The PDK used here is IHP SG13G2 with a modified .lib file: the timing, capacitance and power values were changed, while the .lef, .gds and wire RC files are unchanged. All results below are for the modified .lib, and differ from what the original PDK gives.

### src/rtl/riscv_pkg.sv
// rtl/riscv_pkg.sv - shared widths, constants and fetch state encoding
package riscv_pkg;

    localparam int XLEN   = 32;
    localparam int INST_W = 32;

    localparam logic [XLEN-1:0]   PC_INC    = 32'd4;
    localparam logic [INST_W-1:0] HALT_INST = 32'h0000_0000;

    typedef enum logic [1:0] {
        ST_BOOT = 2'd0,
        ST_RUN  = 2'd1,
        ST_HALT = 2'd2
    } fetch_state_t;

endpackage

### src/rtl/fetch_fifo.sv
// rtl/fetch_fifo.sv - circular fetch buffer holding {pc, inst} pairs
module fetch_fifo #(
    parameter int WIDTH = 64,
    parameter int DEPTH = 2
) (
    input  logic                       clk,
    input  logic                       rst,
    input  logic                       push,
    input  logic [WIDTH-1:0]           push_data,
    input  logic                       pop,
    input  logic                       flush,
    output logic                       full,
    output logic                       empty,
    output logic [$clog2(DEPTH):0]     count,
    output logic [WIDTH-1:0]           head_data
);

    localparam int AW = $clog2(DEPTH);

    logic [WIDTH-1:0] mem [DEPTH];
    logic [AW-1:0]    wptr;
    logic [AW-1:0]    rptr;
    logic             do_push;
    logic             do_pop;

    // Flush wins over everything; full/empty guard the pointers.
    assign do_push   = push && !full && !flush;
    assign do_pop    = pop && !empty && !flush;
    assign full      = (count == (AW+1)'(DEPTH));
    assign empty     = (count == '0);
    assign head_data = mem[rptr];

    // Storage array needs no reset; validity is tracked by count.
    always_ff @(posedge clk) begin
        if (do_push) begin
            mem[wptr] <= push_data;
        end
    end

    // Pointer and occupancy bookkeeping; pointers wrap naturally.
    always_ff @(posedge clk or negedge rst) begin
        if (!rst) begin
            wptr  <= '0;
            rptr  <= '0;
            count <= '0;
        end else if (flush) begin
            wptr  <= '0;
            rptr  <= '0;
            count <= '0;
        end else begin
            if (do_push) begin
                wptr <= wptr + AW'(1);
            end
            if (do_pop) begin
                rptr <= rptr + AW'(1);
            end
            count <= count + (AW+1)'(do_push) - (AW+1)'(do_pop);
        end
    end

endmodule

### src/rtl/inst_fetch.sv
// rtl/inst_fetch.sv - instruction fetch initiator with PC, FSM and fetch buffer
module inst_fetch
    import riscv_pkg::*;
#(
    parameter logic [31:0] RESET_PC   = 32'h0000_0000,
    parameter int          FIFO_DEPTH = 2
) (
    input  logic              clk,
    input  logic              rst,
    output logic [XLEN-1:0]   imem_addr,
    output logic              imem_req,
    input  logic [INST_W-1:0] imem_inst,
    input  logic              imem_valid,
    input  logic              redirect_valid,
    input  logic [XLEN-1:0]   redirect_pc,
    output logic              out_valid,
    input  logic              out_ready,
    output logic [XLEN-1:0]   out_pc,
    output logic [INST_W-1:0] out_inst,
    output logic              halted,
    output logic              misalign_err
);

    localparam int CW = $clog2(FIFO_DEPTH) + 1;

    fetch_state_t              state;
    fetch_state_t              state_nxt;
    logic [XLEN-1:0]           pc;
    logic [XLEN-1:0]           pc_nxt;
    logic                      accept;
    logic                      push;
    logic                      pop;
    logic                      fifo_full;
    logic                      fifo_empty;
    logic [CW-1:0]             fifo_count;
    logic [XLEN+INST_W-1:0]    fifo_head;

    fetch_fifo #(
        .WIDTH (XLEN + INST_W),
        .DEPTH (FIFO_DEPTH)
    ) u_fifo (
        .clk       (clk),
        .rst       (rst),
        .push      (push),
        .push_data ({pc, imem_inst}),
        .pop       (pop),
        .flush     (redirect_valid),
        .full      (fifo_full),
        .empty     (fifo_empty),
        .count     (fifo_count),
        .head_data (fifo_head)
    );

    assign imem_addr = pc;
    assign halted    = (state == ST_HALT);
    assign out_valid = (fifo_count != '0);
    assign out_pc    = fifo_empty ? '0 : fifo_head[XLEN+INST_W-1:INST_W];
    assign out_inst  = fifo_empty ? '0 : fifo_head[INST_W-1:0];
    // A pop in the redirect cycle is thrown away with the flush.
    assign pop       = out_valid && out_ready && !redirect_valid;

    // Request/accept decode and next PC/state; redirect overrides all.
    always_comb begin
        state_nxt = state;
        pc_nxt    = pc;
        push      = 1'b0;
        imem_req  = (state == ST_RUN) && !fifo_full && !redirect_valid;
        accept    = imem_req && imem_valid;
        case (state)
            ST_BOOT: state_nxt = ST_RUN;
            ST_RUN: begin
                if (accept && (imem_inst == HALT_INST)) begin
                    state_nxt = ST_HALT;
                end
            end
            ST_HALT: state_nxt = ST_HALT;
            default: state_nxt = ST_BOOT;
        endcase
        if (accept && (imem_inst != HALT_INST)) begin
            push   = 1'b1;
            pc_nxt = pc + PC_INC;
        end
        if (redirect_valid) begin
            pc_nxt    = {redirect_pc[XLEN-1:2], 2'b00};
            state_nxt = ST_RUN;
        end
    end

    // PC, state and misalignment pulse registers.
    always_ff @(posedge clk or negedge rst) begin
        if (!rst) begin
            state        <= ST_BOOT;
            pc           <= RESET_PC;
            misalign_err <= 1'b0;
        end else begin
            state        <= state_nxt;
            pc           <= pc_nxt;
            misalign_err <= redirect_valid && (redirect_pc[1:0] != 2'b00);
        end
    end

endmodule

### config.mk
export PLATFORM = ihp-sg13g2
export DESIGN_NAME = inst_fetch
export DESIGN_NICKNAME = d
export VERILOG_FILES = /design/src/rtl/riscv_pkg.sv /design/src/rtl/fetch_fifo.sv /design/src/rtl/inst_fetch.sv
export SDC_FILE = /design/constraint.sdc
export NUM_CORES = 1
export LEC_CHECK = 0
export BUFFER_PORTS_ARGS = -buffer_cell sg13g2_buf_1
export CAP_MARGIN = 20
export CORE_MARGIN = 20
export CORE_UTILIZATION = 40
export CTS_CLUSTER_DIAMETER = 100
export CTS_CLUSTER_SIZE = 7
export DETAILED_ROUTE_END_ITERATION = 8
export LIB_FILES = /design/modified/sg13g2_stdcell_typ_1p20V_25C.lib
export PLACE_DENSITY = 0.61
export SETUP_SLACK_MARGIN = 0.15
export SYNTH_ARGS = -nofsm -noshare
export SYNTH_HDL_FRONTEND = slang
export SYNTH_SLANG_ARGS = --single-unit
export TNS_END_PERCENT = 10
### constraint.sdc
create_clock -name clk -period 6.5 [get_ports clk]
set_clock_uncertainty 0.05 [all_clocks]
set_input_delay 0.975 -clock clk [delete_from_list [all_inputs] [get_ports clk]]
set_output_delay 0.975 -clock clk [all_outputs]
set_load 0.005 [all_outputs]
### ihp-sg13g2_excerpts/config.mk
# Excerpt of ihp-sg13g2/config.mk
# The design's config.mk overrides what is set with ?=.
export DONT_USE_CELLS += \
sg13g2_lgcp_1 \
sg13g2_sighold \
sg13g2_slgcp_1 \
sg13g2_dfrbp_2
export IO_PLACER_V ?= Metal2
export IO_PLACER_H ?= Metal3
export CORE_MARGIN ?= 17.5
export PLACE_DENSITY ?= 0.65
export MIN_ROUTING_LAYER    ?= Metal2
export MAX_ROUTING_LAYER    ?= Metal5
### ihp-sg13g2_excerpts/tech.lef
# Excerpt of ihp-sg13g2/lef/sg13g2_tech.lef
LAYER Metal1
  TYPE ROUTING ;
  DIRECTION HORIZONTAL ;
  PITCH 0.42 ;
  WIDTH 0.16 ;
END Metal1
LAYER Metal2
  TYPE ROUTING ;
  DIRECTION VERTICAL ;
  PITCH 0.48 ;
  WIDTH 0.20 ;
END Metal2
LAYER Metal3
  TYPE ROUTING ;
  DIRECTION HORIZONTAL ;
  PITCH 0.42 ;
  WIDTH 0.20 ;
END Metal3
LAYER Metal4
  TYPE ROUTING ;
  DIRECTION VERTICAL ;
  PITCH 0.48 ;
  WIDTH 0.20 ;
END Metal4
LAYER Metal5
  TYPE ROUTING ;
  DIRECTION HORIZONTAL ;
  PITCH 0.42 ;
  WIDTH 0.20 ;
END Metal5
# Excerpt of ihp-sg13g2/lef/sg13g2_stdcell.lef
SITE CoreSite
  CLASS CORE ;
  SIZE 0.48 BY 3.78 ;
END CoreSite
### ihp-sg13g2_excerpts/setRC.tcl
# Excerpt of ihp-sg13g2/setRC.tcl
# kohm/um and pF/um, for estimates until the routed wires are extracted.
set_layer_rc -layer Metal2 -resistance 2.53519E-03 -capacitance 1.69121E-04
set_layer_rc -layer Metal3 -resistance 1.54329E-03 -capacitance 1.82832E-04
set_layer_rc -layer Metal4 -resistance 6.31424E-04 -capacitance 1.66454E-04
set_layer_rc -layer Metal5 -resistance 6.84051E-04 -capacitance 8.57431E-05
set_wire_rc -signal -resistance 2.07259E-03 -capacitance 1.73072E-04
set_wire_rc -clock -resistance 2.48603E-03 -capacitance 1.44812E-04
### ihp-sg13g2_excerpts/modified/cells.lib
/* Modified .lib (not the original IHP SG13G2 values) */
/* Excerpt of the modified library that the flow read. It holds, for a selection of cell families,
   the type with the most total area after synthesis of run 1. It also covers part of the worst
   setup path after layout of run 1. Delay tables are given for some arcs of that path, cut to the
   rows and columns near its slews and loads. Where several tables fit an arc's edges, the slowest
   sets its delay; tables that set no delay on this path are left out. The other tables are samples,
   cut to their first index points. Everything else is left out. */
/* /design/modified/sg13g2_stdcell_typ_1p20V_25C.lib (modified) */
library (sg13g2_stdcell_typ_1p20V_25C) {
  delay_model : table_lookup;
  capacitive_load_unit (1,pf);
  leakage_power_unit : "1pW";
  time_unit : "1ns";
  voltage_unit : "1V";
  input_threshold_pct_fall : 50;
  input_threshold_pct_rise : 50;
  nom_voltage : 1.2;
  output_threshold_pct_fall : 50;
  output_threshold_pct_rise : 50;
  slew_lower_threshold_pct_fall : 20;
  slew_lower_threshold_pct_rise : 20;
  slew_upper_threshold_pct_fall : 80;
  slew_upper_threshold_pct_rise : 80;
  power_lut_template (POWER_7x7ds1) {
    variable_1 : input_transition_time;
    variable_2 : total_output_net_capacitance;
  }
  lu_table_template (TIMING_DELAY_7x7ds1) {
    variable_1 : input_net_transition;
    variable_2 : total_output_net_capacitance;
  }
  power_lut_template (passive_POWER_7x1ds1) {
    variable_1 : input_transition_time;
  }
  cell (sg13g2_a21oi_1) {
    area : 9.072;
    cell_leakage_power : 254.139;
    pin (Y) {
      direction : "output";
      function : "!((A1*A2)+B1)";
      timing () {
        related_pin : "B1";
        timing_sense : negative_unate;
        timing_type : combinational;
        when : "(A1 * !A2)";
        cell_fall (TIMING_DELAY_7x7ds1) {
          index_1 ("0.174, 0.3294, 0.6408");
          index_2 ("0.001, 0.0234");
          values ( \
            "0.0934792, 0.260432", \
            "0.118547, 0.34735", \
            "0.1517, 0.474783" \
          );
        }
      }
      internal_power () {
        related_pin : "B1";
        rise_power (POWER_7x7ds1) {
          index_1 ("0.0186, 0.0966");
          index_2 ("0.001, 0.0234, 0.039");
          values ( \
            "0.00187406, 0.00224798, 0.00221348", \
            "0.00182439, 0.00204001, 0.00208015" \
          );
        }
      }
    }
    pin (A1) {
      direction : "input";
      capacitance : 0.00313448;
    }
    pin (A2) {
      direction : "input";
      capacitance : 0.00317147;
    }
    pin (B1) {
      direction : "input";
      capacitance : 0.00299342;
    }
  }
  cell (sg13g2_and3_1) {
    area : 12.7008;
    cell_leakage_power : 227.326;
    pin (X) {
      direction : "output";
      function : "(A*B*C)";
      timing () {
        related_pin : "A";
        timing_sense : positive_unate;
        timing_type : combinational;
        cell_rise (TIMING_DELAY_7x7ds1) {
          index_1 ("0.0186, 0.0966, 0.174");
          index_2 ("0.001, 0.0234");
          values ( \
            "0.123164, 0.226746", \
            "0.166729, 0.271011", \
            "0.198443, 0.304828" \
          );
        }
      }
    }
    pin (A) {
      direction : "input";
      capacitance : 0.00243429;
    }
    pin (B) {
      direction : "input";
      capacitance : 0.00241383;
    }
    pin (C) {
      direction : "input";
      capacitance : 0.00242158;
    }
  }
  cell (sg13g2_buf_1) {
    area : 7.2576;
    cell_leakage_power : 145.618;
    pin (X) {
      direction : "output";
      function : "A";
      timing () {
        related_pin : "A";
        timing_sense : positive_unate;
        timing_type : combinational;
        cell_rise (TIMING_DELAY_7x7ds1) {
          index_1 ("0.174, 0.3294, 0.6408");
          index_2 ("0.0234, 0.039, 0.0648");
          values ( \
            "0.312526, 0.392248, 0.523891", \
            "0.370948, 0.45052, 0.581569", \
            "0.455685, 0.534574, 0.665456" \
          );
        }
        cell_fall (TIMING_DELAY_7x7ds1) {
          index_1 ("0.0186, 0.0966, 0.174");
          index_2 ("0.001, 0.0234");
          values ( \
            "0.0964379, 0.197441", \
            "0.156431, 0.260109", \
            "0.19292, 0.299139" \
          );
        }
      }
    }
    pin (A) {
      direction : "input";
      capacitance : 0.00237656;
    }
  }
  cell (sg13g2_dfrbpq_1) {
    area : 48.9888;
    cell_leakage_power : 980.191;
    pin (Q) {
      direction : "output";
      function : "IQ";
      timing () {
        related_pin : "CLK";
        timing_sense : non_unate;
        timing_type : rising_edge;
        cell_fall (TIMING_DELAY_7x7ds1) {
          index_1 ("0.0186, 0.0966");
          index_2 ("0.0234, 0.039");
          values ( \
            "0.365957, 0.426529", \
            "0.431993, 0.492805" \
          );
        }
      }
    }
    pin (CLK) {
      direction : "input";
      capacitance : 0.00243732;
      internal_power () {
        rise_power (passive_POWER_7x1ds1) {
          index_1 ("0.0186, 0.0966, 0.174");
          values ( \
            "0.00751182, 0.00724914, 0.00726709" \
          );
        }
      }
    }
    pin (D) {
      direction : "input";
      capacitance : 0.00124927;
    }
    pin (RESET_B) {
      direction : "input";
      capacitance : 0.00447626;
    }
    ff (IQ,IQN) {
      clear : "RESET_B'";
      clocked_on : "CLK";
      next_state : "D";
    }
  }
  cell (sg13g2_inv_1) {
    area : 5.4432;
    cell_leakage_power : 69.3035;
    pin (Y) {
      direction : "output";
      function : "!(A)";
      timing () {
        related_pin : "A";
        timing_sense : negative_unate;
        timing_type : combinational;
        cell_rise (TIMING_DELAY_7x7ds1) {
          index_1 ("0.0186, 0.0966");
          index_2 ("0.001, 0.0234");
          values ( \
            "0.0207703, 0.0857459", \
            "0.0402317, 0.128653" \
          );
        }
      }
    }
    pin (A) {
      direction : "input";
      capacitance : 0.00252336;
    }
  }
  cell (sg13g2_mux2_1) {
    area : 18.144;
    cell_leakage_power : 394.142;
    pin (X) {
      direction : "output";
      function : "(!S*A0)+(S*A1)";
      timing () {
        related_pin : "A0";
        timing_sense : positive_unate;
        timing_type : combinational;
        cell_rise (TIMING_DELAY_7x7ds1) {
          index_1 ("0.0186, 0.0966");
          index_2 ("0.001, 0.0234");
          values ( \
            "0.117421, 0.222382", \
            "0.170204, 0.27566" \
          );
        }
      }
      internal_power () {
        related_pin : "S";
        rise_power (POWER_7x7ds1) {
          index_1 ("0.0186, 0.0966, 0.174");
          index_2 ("0.001, 0.0234");
          values ( \
            "0.0117998, 0.0122946", \
            "0.0116811, 0.0121507", \
            "0.0116405, 0.0120181" \
          );
        }
      }
    }
    pin (A0) {
      direction : "input";
      capacitance : 0.00278055;
    }
    pin (A1) {
      direction : "input";
      capacitance : 0.00288461;
    }
    pin (S) {
      direction : "input";
      capacitance : 0.00505031;
    }
  }
  cell (sg13g2_nand2_1) {
    area : 7.2576;
    cell_leakage_power : 101.557;
    pin (Y) {
      direction : "output";
      function : "!(A*B)";
      timing () {
        related_pin : "A";
        timing_sense : negative_unate;
        timing_type : combinational;
        cell_rise (TIMING_DELAY_7x7ds1) {
          index_1 ("0.0186, 0.0966");
          index_2 ("0.001, 0.0234");
          values ( \
            "0.031578, 0.120736", \
            "0.0607508, 0.180023" \
          );
        }
      }
    }
    pin (A) {
      direction : "input";
      capacitance : 0.0024819;
    }
    pin (B) {
      direction : "input";
      capacitance : 0.00256118;
    }
  }
  cell (sg13g2_nor2_1) {
    area : 7.2576;
    cell_leakage_power : 94.5328;
    pin (Y) {
      direction : "output";
      function : "!(A+B)";
      timing () {
        related_pin : "A";
        timing_sense : negative_unate;
        timing_type : combinational;
        cell_rise (TIMING_DELAY_7x7ds1) {
          index_1 ("0.0966, 0.174, 0.3294");
          index_2 ("0.039, 0.0648, 0.108");
          values ( \
            "0.452946, 0.682072, 1.06478", \
            "0.496536, 0.725811, 1.10888", \
            "0.579981, 0.814461, 1.19871" \
          );
        }
      }
    }
    pin (A) {
      direction : "input";
      capacitance : 0.00349678;
    }
    pin (B) {
      direction : "input";
      capacitance : 0.00335692;
    }
  }
  cell (sg13g2_o21ai_1) {
    area : 9.072;
    cell_leakage_power : 200.091;
    pin (Y) {
      direction : "output";
      function : "!((A1+A2)*B1)";
      timing () {
        related_pin : "A1";
        timing_sense : negative_unate;
        timing_type : combinational;
        cell_rise (TIMING_DELAY_7x7ds1) {
          index_1 ("0.0186, 0.0966");
          index_2 ("0.001, 0.0234");
          values ( \
            "0.0775361, 0.259407", \
            "0.110604, 0.296997" \
          );
        }
      }
    }
    pin (A1) {
      direction : "input";
      capacitance : 0.00276467;
    }
    pin (A2) {
      direction : "input";
      capacitance : 0.00273929;
    }
    pin (B1) {
      direction : "input";
      capacitance : 0.0026319;
    }
  }
  cell (sg13g2_or2_1) {
    area : 9.072;
    cell_leakage_power : 248.173;
    pin (X) {
      direction : "output";
      function : "(A+B)";
      timing () {
        related_pin : "A";
        timing_sense : positive_unate;
        timing_type : combinational;
        cell_rise (TIMING_DELAY_7x7ds1) {
          index_1 ("0.0186, 0.0966");
          index_2 ("0.001, 0.0234, 0.039");
          values ( \
            "0.0992054, 0.21532, 0.291762", \
            "0.164614, 0.281649, 0.358185" \
          );
        }
      }
    }
    pin (A) {
      direction : "input";
      capacitance : 0.001975;
    }
    pin (B) {
      direction : "input";
      capacitance : 0.0018377;
    }
  }
  cell (sg13g2_tiehi) {
    area : 7.2576;
    cell_leakage_power : 122.519;
    pin (L_HI) {
      direction : "output";
      function : "1";
    }
  }
  cell (sg13g2_xnor2_1) {
    area : 14.5152;
    cell_leakage_power : 292.15;
    pin (Y) {
      direction : "output";
      function : "!(A^B)";
      timing () {
        related_pin : "A";
        timing_sense : non_unate;
        timing_type : combinational;
        cell_rise (TIMING_DELAY_7x7ds1) {
          index_1 ("0.0186, 0.0966");
          index_2 ("0.001, 0.0234");
          values ( \
            "0.0652753, 0.223698", \
            "0.0983254, 0.2623" \
          );
        }
      }
    }
    pin (A) {
      direction : "input";
      capacitance : 0.0062964;
    }
    pin (B) {
      direction : "input";
      capacitance : 0.00569891;
    }
  }
}
The following results are with the modified .lib, not the original.
Yosys cells after proc, flatten, opt, wreduce, memory -nomap -nowiden:

Memories as Yosys holds them, arrays and structs flattened.
Index checks and enable logic that the tools add are counted.

* bits in writable memories: 128
* memories kept: 1
* register bits after elaboration: 39
* input port bits: 69
* output and inout port bits: 100
* word-level logic and storage cells: 55

* mux-type cells: 15
* reductions and logical operators: 24
* add/subtract/negate cells: 5
* eq/ne operators: 4

Memories
* u_fifo.mem: words 2, bits a word 64, rd ports 1, clocked after memory_dff 0, wr ports 1, RTL line fetch_fifo.sv:20 `logic [WIDTH-1:0] mem [DEPTH];`

Operator list (count)
* two-way mux 32 bit: 4
* adder 32 x 3 -> 32 bit, second input constant: 1
* zero test 32 bit: 1
* nonzero test 32 bit: 1
* logical AND 1 bit: 12
* nonzero test 2 bit: 5
* two-way mux 1 bit: 7
* two-way mux 2 bit: 3
* one-hot mux 2 bit (3 select lines): 1
* equality test 2 bit, second input constant: 2
* zero test 2 bit: 2
* zero test 1 bit: 3
* inequality test 3 x 2 -> 1 bit, second input constant: 1
* adder 1 bit, second input constant: 2
* adder 2 x 1 -> 2 bit: 1
* equality test 2 x 1 -> 1 bit, second input constant: 1
* subtractor 2 x 1 -> 2 bit: 1

Logic depth before layout (Yosys ltp):

Gate-level depths: netlist of run 1.

* depth after elaboration: 12
* depth in mapped cells: 9
* depth with buffers taken out: 6

Cells and area by module:

Synthesis of run 1 repeated with hierarchy kept, for this count alone.

* cell total of the unflattened synthesis: 761
* area, all modules: 15906.5 µm²

By module, submodules not included
* fetch_fifo: cells each 371, times used 1, sequential area each 6466.5 µm², area each 10882.8 µm²
* inst_fetch: cells each 390, times used 1, sequential area each 1616.6 µm², area each 5023.8 µm²

Worst setup path before layout of run 1:

Ideal clock, no wire load.

* path kind: input-to-reg
* start point: input imem_inst[8]
* end point: memory u_fifo.mem[1][42]
* arrival: 2.866 ns
* library setup time: 0.227 ns
* stages: 8
* path buffers: 2
* data required time: 6.223 ns
* slack: 3.358 ns
* path through: nor4_1 nand2_1 nor4_2 nor2_2 nand2_1 buf_8 buf_8 mux2_1

* cells in the longest elaborated chain, start to end: 7

Ends and longest elaborated chain
* from (decl): RTL line inst_fetch.sv:12 `input logic [INST_W-1:0] imem_inst,`
* nonzero test 32 bit: RTL line inst_fetch.sv:79 `if (accept && (imem_inst != HALT_INST)) begin`
* logical AND 1 bit: RTL line inst_fetch.sv:79
* two-way mux 1 bit: RTL line inst_fetch.sv:79
* logical AND 1 bit (2 in a row): RTL line fetch_fifo.sv:27 `assign do_push = push && !full && !flush;`
* two-way mux 1 bit: RTL line fetch_fifo.sv:35 `if (do_push) begin`
* two-way mux 1 bit (not written as such): RTL line fetch_fifo.sv:36 `mem[wptr] <= push_data;`
* to (decl): RTL line fetch_fifo.sv:20

Every way passes these cells.

Worst setup path after layout of run 1:

* start point: register u_fifo.count[0]
* end point: output out_inst[6]

* cells in the longest elaborated chain, start to end: 2

Ends and longest elaborated chain
* from (decl): RTL line fetch_fifo.sv:14 `output logic [$clog2(DEPTH):0] count,`
* from (signal assigned): RTL line fetch_fifo.sv:57 `count <= count + (AW+1)'(do_push) - (AW+1)'(do_pop);`
* zero test 2 bit: RTL line fetch_fifo.sv:30 `assign empty = (count == '0);`
* two-way mux 32 bit: RTL line inst_fetch.sv:58 `assign out_inst = fifo_empty ? '0 : fifo_head[INST_W-1:0];`
* to (decl): RTL line inst_fetch.sv:19 `output logic [INST_W-1:0] out_inst,`

Every way passes these cells.

Cells and area after synthesis of run 1, for the excerpt's cell types:

Cells by type
* dfrbpq_1: count 161, area 7887.2 µm²
* mux2_1: count 125, area 2268.0 µm²
* a21oi_1: count 81, area 734.8 µm²
* nand2_1: count 89, area 645.9 µm²
* buf_1: count 45, area 326.6 µm²
* o21ai_1: count 28, area 254.0 µm²
* nor2_1: count 27, area 196.0 µm²
* inv_1: count 23, area 125.2 µm²
* and3_1: count 5, area 63.5 µm²
* or2_1: count 7, area 63.5 µm²
* xnor2_1: count 3, area 43.5 µm²
* tiehi: count 1, area 7.3 µm²
* other types (21): count 191, area 2018.4 µm²
* all cells: count 786, area 14634.0 µm²

Worst setup path after layout of run 1, arc by arc:

Extracted parasitics: loads include the wires, and delays are computed at the effective capacitance, not at the whole load.

* path kind: reg-to-output
* clock arrival at the launching flip-flop: 0.7704 ns

Arc by arc
* dfrbpq_1: arc CLK->Q, edges rise->fall, input wire delay 0.0000 ns, slew at the input 0.0457 ns, fanout 5, load capacitance 0.0257 pF, cell delay 0.3979 ns, output arrival 1.1682 ns
* nor2_1: arc A->Y, edges fall->rise, input wire delay 0.0002 ns, slew at the input 0.1481 ns, fanout 8, load capacitance 0.0462 pF, cell delay 0.5458 ns, output arrival 1.7141 ns
* buf_1: arc A->X, edges rise->rise, input wire delay 0.0002 ns, slew at the input 0.5989 ns, fanout 7, load capacitance 0.0397 pF, cell delay 0.5260 ns, output arrival 2.2404 ns
* buf_1: arc A->X, edges rise->rise, input wire delay 0.0010 ns, slew at the input 0.3094 ns, fanout 8, load capacitance 0.0478 pF, cell delay 0.4864 ns, output arrival 2.7277 ns
* buf_1: arc A->X, edges rise->rise, input wire delay 0.0020 ns, slew at the input 0.3661 ns, fanout 6, load capacitance 0.0299 pF, cell delay 0.4140 ns, output arrival 3.1437 ns
* a21oi_1: arc B1->Y, edges rise->fall, input wire delay 0.0005 ns, slew at the input 0.2373 ns, fanout 1, load capacitance 0.0084 pF, cell delay 0.1668 ns, output arrival 3.3110 ns
* buf_1: arc A->X, edges fall->fall, input wire delay 0.0001 ns, slew at the input 0.1362 ns, fanout 1, load capacitance 0.0077 pF, cell delay 0.2064 ns, output arrival 3.5175 ns

* arrival: 3.5176 ns
* data required time: 5.4750 ns
* slack: 1.9574 ns

The following results are with the modified .lib, not the original.
==> out/metrics.yaml, run 1 <==
critical_path:
  required_ns: 5.47
  worst_path_dominant_cell_family: "buffers and inverters"
  path_cells: "nor2_1 > buf_1 > buf_1 > buf_1 > a21oi_1 > buf_1"
  worst_path_largest_cell_delay_ns: 0.55
  reg2regPathDepth: 8
  cp.arrival_ns: 3.52
  worstSetupEndpointType: "output pin"
  worstReg2RegStart: "u_fifo.count[0]"
  path_max_fanout: 8
  rrSetupSlack_ns: 3.14
  reg2reg_to: "u_fifo.mem[1][51]"
  start_kind: "register"
  cp_slowest_cell: "nor2_1"
  worstSetupPathType: "register to output pin"
  cp_num_buf_inv: 4
  cpMostUsedCell: "buf_1"
sta:
  max_slew_margin_pct: 66.3
  final-setup-viol-count: 0
  fmax_ghz: 0.220
  fin_crit_ns: 4.54
  rsz0062_at_grt: "false"
  whs_ns: 0.473
  hold_violations: 0
  fanout_violations: 1
  setup-tns-final_ns: 0
  drv_slew: 0
  tightest_slew_ns: 0.844
  post-route-period-util_pct: 69.9
clock_network:
  clkSinkCount: 161
  ctsResizeCount: 0
  cts_made_buffers: 49
  cts_root_buffer: "buf_8"
  postCtsSetupRepairBufs: 0
  hold_buffers: 0
  clk_path_buf_depth: 3
  cts_tree: "built"
  clk_latency_ns: 0.77
  path_clk_slew_ns: 0.05
  htreeDepth: 5
pwr:
  ir_drop_mv: 1.92
  p_leak_nw: 2380
  p_per_area_mw_per_mm2: 154
  power_mw: 2.81
die:
  die_width_um: 231
  io-pin-count: 169
  initial_utilization_pct: 41.4
  coreArea_mm2: 0.0354
  dieArea_mm2: 0.0535
  rows: 49
  dieHeight_um: 231
  n_tap_cell: 0
grt:
  grt_usage_pct: 7.79
  grt_max_degree: 17
  use_metal3_pct: 13.1
  use_metal4_pct: 0
  grt_first_pass_wirelength_mm: 48.1
  grt_pass1_vias: 6875
  grt_use_metal2_pct: 18.6
  antenna_found_initial: 0
  gr-total-overflow: 0
  top_usage_layer: "Metal2"
route:
  wl_metal4_um: 278
  ant_nets: 0
  via_per_inst: 5.57
  drc: 0
  metal3_length_mm: 14.7
  vias: 6322
  routed_wl_mm: 31.4
  wire_per_inst_um: 27.7
  drt_first_iter_violations: 243
  drt-metal2-wl_mm: 16.4
  first_pass_iters: 4
synth:
  seq_area_frac_synth_pct: 53.9
  avgSynthCellArea_um2: 18.6
  netlist_area_mm2: 0.0146
  yosysWarnings: 1
  synthCells: 786
  synth_area_leaders: "dfrbpq_1, mux2_1, a21oi_1"
  yosysUniqueCellTypes: 33
  ys_ff_latch: 161
  yosys.area.top_type: "dfrbpq_1"
  synth.top_cell.area_share_pct: 53.9
min_path:
  whs_path_depth: 1
  hold_class: "register to register"
  hold_start: "state[1]"
  hold_end: "state[0]"
finish:
  fin_nets: 1205
  antenna_cells: 0
  drive_gt1_share_pct: 4.67
  fillers: 2002
  area_growth_pct: 24.1
status:
  status: "complete, but fails checks"
  violations: "max-fanout violations"
placement:
  place_congestion: 0.563
  io_buffers: 164
  hpwl_mm: 24.5
run:
  cap_violations: 0
cells by family (layout without fill, tap and decap cells):
| family | count (synthesis) | in the layout | synth area share [%] |
|---|---|---|---|
| AO/OA/AOI/OAI | 137 | 137 | 8.87 |
| XOR/XNOR | 6 | 6 | 0.595 |
| buffers and inverters | 90 | 313 | 5.18 |
| flip-flops | 161 | 161 | 53.9 |
| multiplexers | 125 | 125 | 15.5 |
| other | 2 | 128 | 0.0992 |
| AND/OR/NAND/NOR | 265 | 265 | 15.9 |
cell usage after synthesis:
cell type	number
a21o_1	1
a21oi_1	81
a221oi_1	1
a22oi_1	26
and2_1	4
and3_1	5
buf_1	45
buf_2	14
buf_4	1
buf_8	7
dfrbpq_1	161
inv_1	23
mux2_1	125
nand2_1	89
nand2b_1	64
nand3_1	17
nand3b_1	2
nand4_1	10
nor2_1	27
nor2_2	1
nor2b_1	9
nor3_1	8
nor3_2	1
nor4_1	14
nor4_2	2
o21ai_1	28
or2_1	7
or3_1	2
or4_1	3
tiehi	1
tielo	1
xnor2_1	3
xor2_1	3
cell usage in the layout, fill, tap and decap left out, drive strengths merged:
master / instances
nand4: 10
or2: 7
and2: 4
tiehi: 124
and3: 5
dfrbpq: 161
nor3: 9
or4: 3
nand3b: 2
mux2: 125
a21o: 1
or3: 2
tielo: 4
xnor2: 3
nand2: 89
nor4: 16
xor2: 3
buf: 289
o21ai: 28
a21oi: 81
nand2b: 64
a221oi: 1
inv: 24
nor2b: 9
nor2: 28
nand3: 17
a22oi: 26
layout make-up:
class                   instances  area [um2]  share of cell area [%]
clock buffers                  49        1500                    8.28
flip-flops and latches        161        7890                    43.4
clock inverters                 1        5.44                  0.0300
multi-input cells             533        5970                    32.9
inverters                      23         125                   0.689
repair buffers                240        1740                    9.59
tie cells                     128         929                    5.11
worst reg2reg max path, stage by stage (launching register included):
cell and delay (ns):
dfrbpq_1 0.42, nor2b_1 0.13, nor4_2 0.23, nand2_1 0.48
nor2_2 0.21, nand2_1 0.44, buf_1 0.44, buf_1 0.45
mux2_1 0.31
how the worst max path moves through the flow:
stage,from,to,slack (ns),depth (start not counted)
floorplan,imem_inst[8],u_fifo.mem[1][42],3.36,8
global placement,imem_inst[27],u_fifo.mem[1][52],1.66,9
detailed placement,imem_inst[27],u_fifo.mem[1][47],1.59,9
CTS,u_fifo.count[0],out_inst[6],1.79,6
global route,u_fifo.count[0],out_inst[6],1.56,6
finish,u_fifo.count[0],out_inst[6],1.96,6
state kept, by name, indices dropped and copies added (netlist names):
name          flops
u_fifo.mem      124
imem_addr        30
state             2
u_fifo.count      2
misalign_err      1
u_fifo.rptr       1
u_fifo.wptr       1
stage by stage:
| stage | setup WS (ns) | utilization [%] | instance area (um2) | instances |
|---|---|---|---|---|
| 2_1_floorplan | 3.36 | - | 15500 | 912 |
| 3_3_place_gp | 1.66 | 47.1 | 16700 | 1085 |
| 3_5_place_dp | 1.59 | 47.1 | 16700 | 1085 |
| 4_1_cts | 1.79 | 51.3 | 18200 | 1135 |
| 5_1_grt | 1.56 | 51.3 | 18200 | 1135 |
| 6_report | 1.96 | 51.3 | 18200 | 1135 |
power by group:
group          internal (mW)  switching, mW
sequential              1.12         0.0921
combinational          0.237          0.177
clock                  0.859          0.322
total                   2.21          0.591
per-layer routing:
metal,part of all wire (%),up-vias
Metal5,0,-
Metal3,47,52
Metal4,0.89,0
Metal2,52,2867
Metal1,-,3403
No activity file was read; power rests on OpenSTA's default activity.
==> run 2, diff against run 1 <==
Clock period 6.5 ns to 4.8 ns, I/O delays scaled along.
The following results are with the modified .lib, not the original.
==> out/metrics.yaml, run 2 (synthesis results as in run 1) <==
die:
  dieHeight_um: 231
  io-pin-count: 169
  dieArea_mm2: 0.0535
  die_width_um: 231
  rows: 49
  coreArea_mm2: 0.0354
  initial_utilization_pct: 41.4
  n_tap_cell: 0
finish:
  fin_nets: 1209
  final_common_cell: "buf_1"
  largest_reg_flops: 124
  antenna_cells: 0
  drive_gt1_share_pct: 5.44
  largest_register: "u_fifo.mem"
  multi_input_comb_area_mm2: 0.00597
  final_util_pct: 51.5
  layout_common_cells: "buf_1, dfrbpq_1, mux2_1"
  seq_area_mm2: 0.00789
  area_growth_pct: 24.5
  fillers: 2013
sta:
  rsz0062_at_grt: "false"
  fin_crit_ns: 4.01
  fanout_violations: 1
  hold_violations: 0
  tightest_slew_ns: 0.810
  final-setup-viol-count: 0
  post-route-period-util_pct: 83.5
  fmax_ghz: 0.249
  max_slew_margin_pct: 67.7
  setup-tns-final_ns: 0
  drv_slew: 0
grt:
  top_usage_layer: "Metal2"
  antenna_found_initial: 0
  use_metal3_pct: 13.2
  use_metal4_pct: 0
  gr-total-overflow: 0
  grt_use_metal2_pct: 19.1
  grt_usage_pct: 7.93
  grt_max_degree: 17
  grt_first_pass_wirelength_mm: 48.6
  grt_pass1_vias: 6830
critical_path:
  worstSetupEndpointType: "output pin"
  worstReg2RegStart: "u_fifo.count[1]"
  worst_path_dominant_cell_family: "buffers and inverters"
  cp_num_buf_inv: 4
  path_max_fanout: 8
  required_ns: 4.03
  start_kind: "register"
  cp_slowest_cell: "nor2_1"
  worst_path_largest_cell_delay_ns: 0.53
  crit_start: "u_fifo.count[0]"
  cp.arrival_ns: 3.24
  worstSetupPathType: "register to output pin"
  path_cells: "nor2_1 > buf_2 > buf_2 > buf_1 > a21oi_1 > buf_1"
clock_network:
  clk_path_buf_depth: 3
  htreeDepth: 5
  cts_tree: "built"
  cts_root_buffer: "buf_8"
  path_clk_slew_ns: 0.05
  clkSinkCount: 161
  cts_made_buffers: 49
  hold_buffers: 0
  ctsResizeCount: 0
  clk_latency_ns: 0.78
  postCtsSetupRepairBufs: 0
route:
  routed_wl_mm: 31.9
  drt_first_iter_violations: 215
  first_pass_iters: 5
  vias: 6357
  via_per_inst: 5.58
  ant_nets: 0
  wire_per_inst_um: 28.0
  drc: 0
min_path:
  hold_class: "input pin to register"
  hold_start: "redirect_pc[1]"
pwr:
  ir_drop_mv: 2.46
  p_per_area_mw_per_mm2: 209
  p_leak_nw: 2360
run:
  cap_violations: 0
status:
  status: "complete, but fails checks"
  violations: "max-fanout violations"
placement:
  place_congestion: 0.568
  io_buffers: 164
  hpwl_mm: 24.8
## run 2: cell types whose count changed in the layout (fill, tap and decap cells not counted), sizes merged
| cell | before | now |
|---|---|---|
| buf | 289 | 293 |
## run 2: path summary, 6_finish.rpt
path,slack [ns],to,cells after the start
worst max-delay path,0.79,out_pc[23],6
worst min-delay path,0.22,misalign_err,3
worst max register to register,1.41,imem_addr[18],9
worst min register to register,0.50,u_fifo.mem[1][17],1
max in group asynchronous,2.91,imem_addr[7],4
min in group asynchronous,0.45,imem_addr[18],1
## run 2: per-stage QoR
| stage | hold WS [ns] | instance area (um2) | power (mW) | std cells | worst slack [ns] |
|---|---|---|---|---|---|
| after floorplan | 0.428 | 15500 | 2.01 | 912 | 1.91 |
| after global placement | 0.467 | 16700 | 2.21 | 1089 | 0.807 |
| after detailed placement | 0.465 | 16700 | 2.23 | 1089 | 0.778 |
| after CTS | 0.198 | 18200 | 3.84 | 1139 | 0.667 |
| after global routing | 0.198 | 18200 | 3.99 | 1139 | 0.417 |
| final | 0.222 | 18200 | 3.81 | 1139 | 0.790 |
## run 2: power by group
group          internal (mW)  switching [mW]  total (mW)
Clock                   1.16           0.439        1.60
Sequential              1.51           0.123        1.64
Combinational          0.324           0.243       0.567
Total                   3.00           0.805        3.81
## run 2: layout make-up
cell class | count | share of cell area [%]
Clock inverter | 1 | 0.0299
Clock buffer | 49 | 8.25
Tie cell | 128 | 5.10
Timing Repair Buffer | 244 | 9.88
Multi-Input combinational cell | 533 | 32.8
Inverter | 23 | 0.687
Sequential cell | 161 | 43.3
## run 2: worst min-delay path, cell delays in order
cell and delay (ns):
buf_1 0.09, o21ai_1 0.09, inv_1 0.04
## run 2: per-layer routing
layer / share of wire [%] / routed length (um)
Metal5: 0.050 / 16
Metal4: 1.3 / 405
Metal3: 47 / 14900
Metal2: 52 / 16600
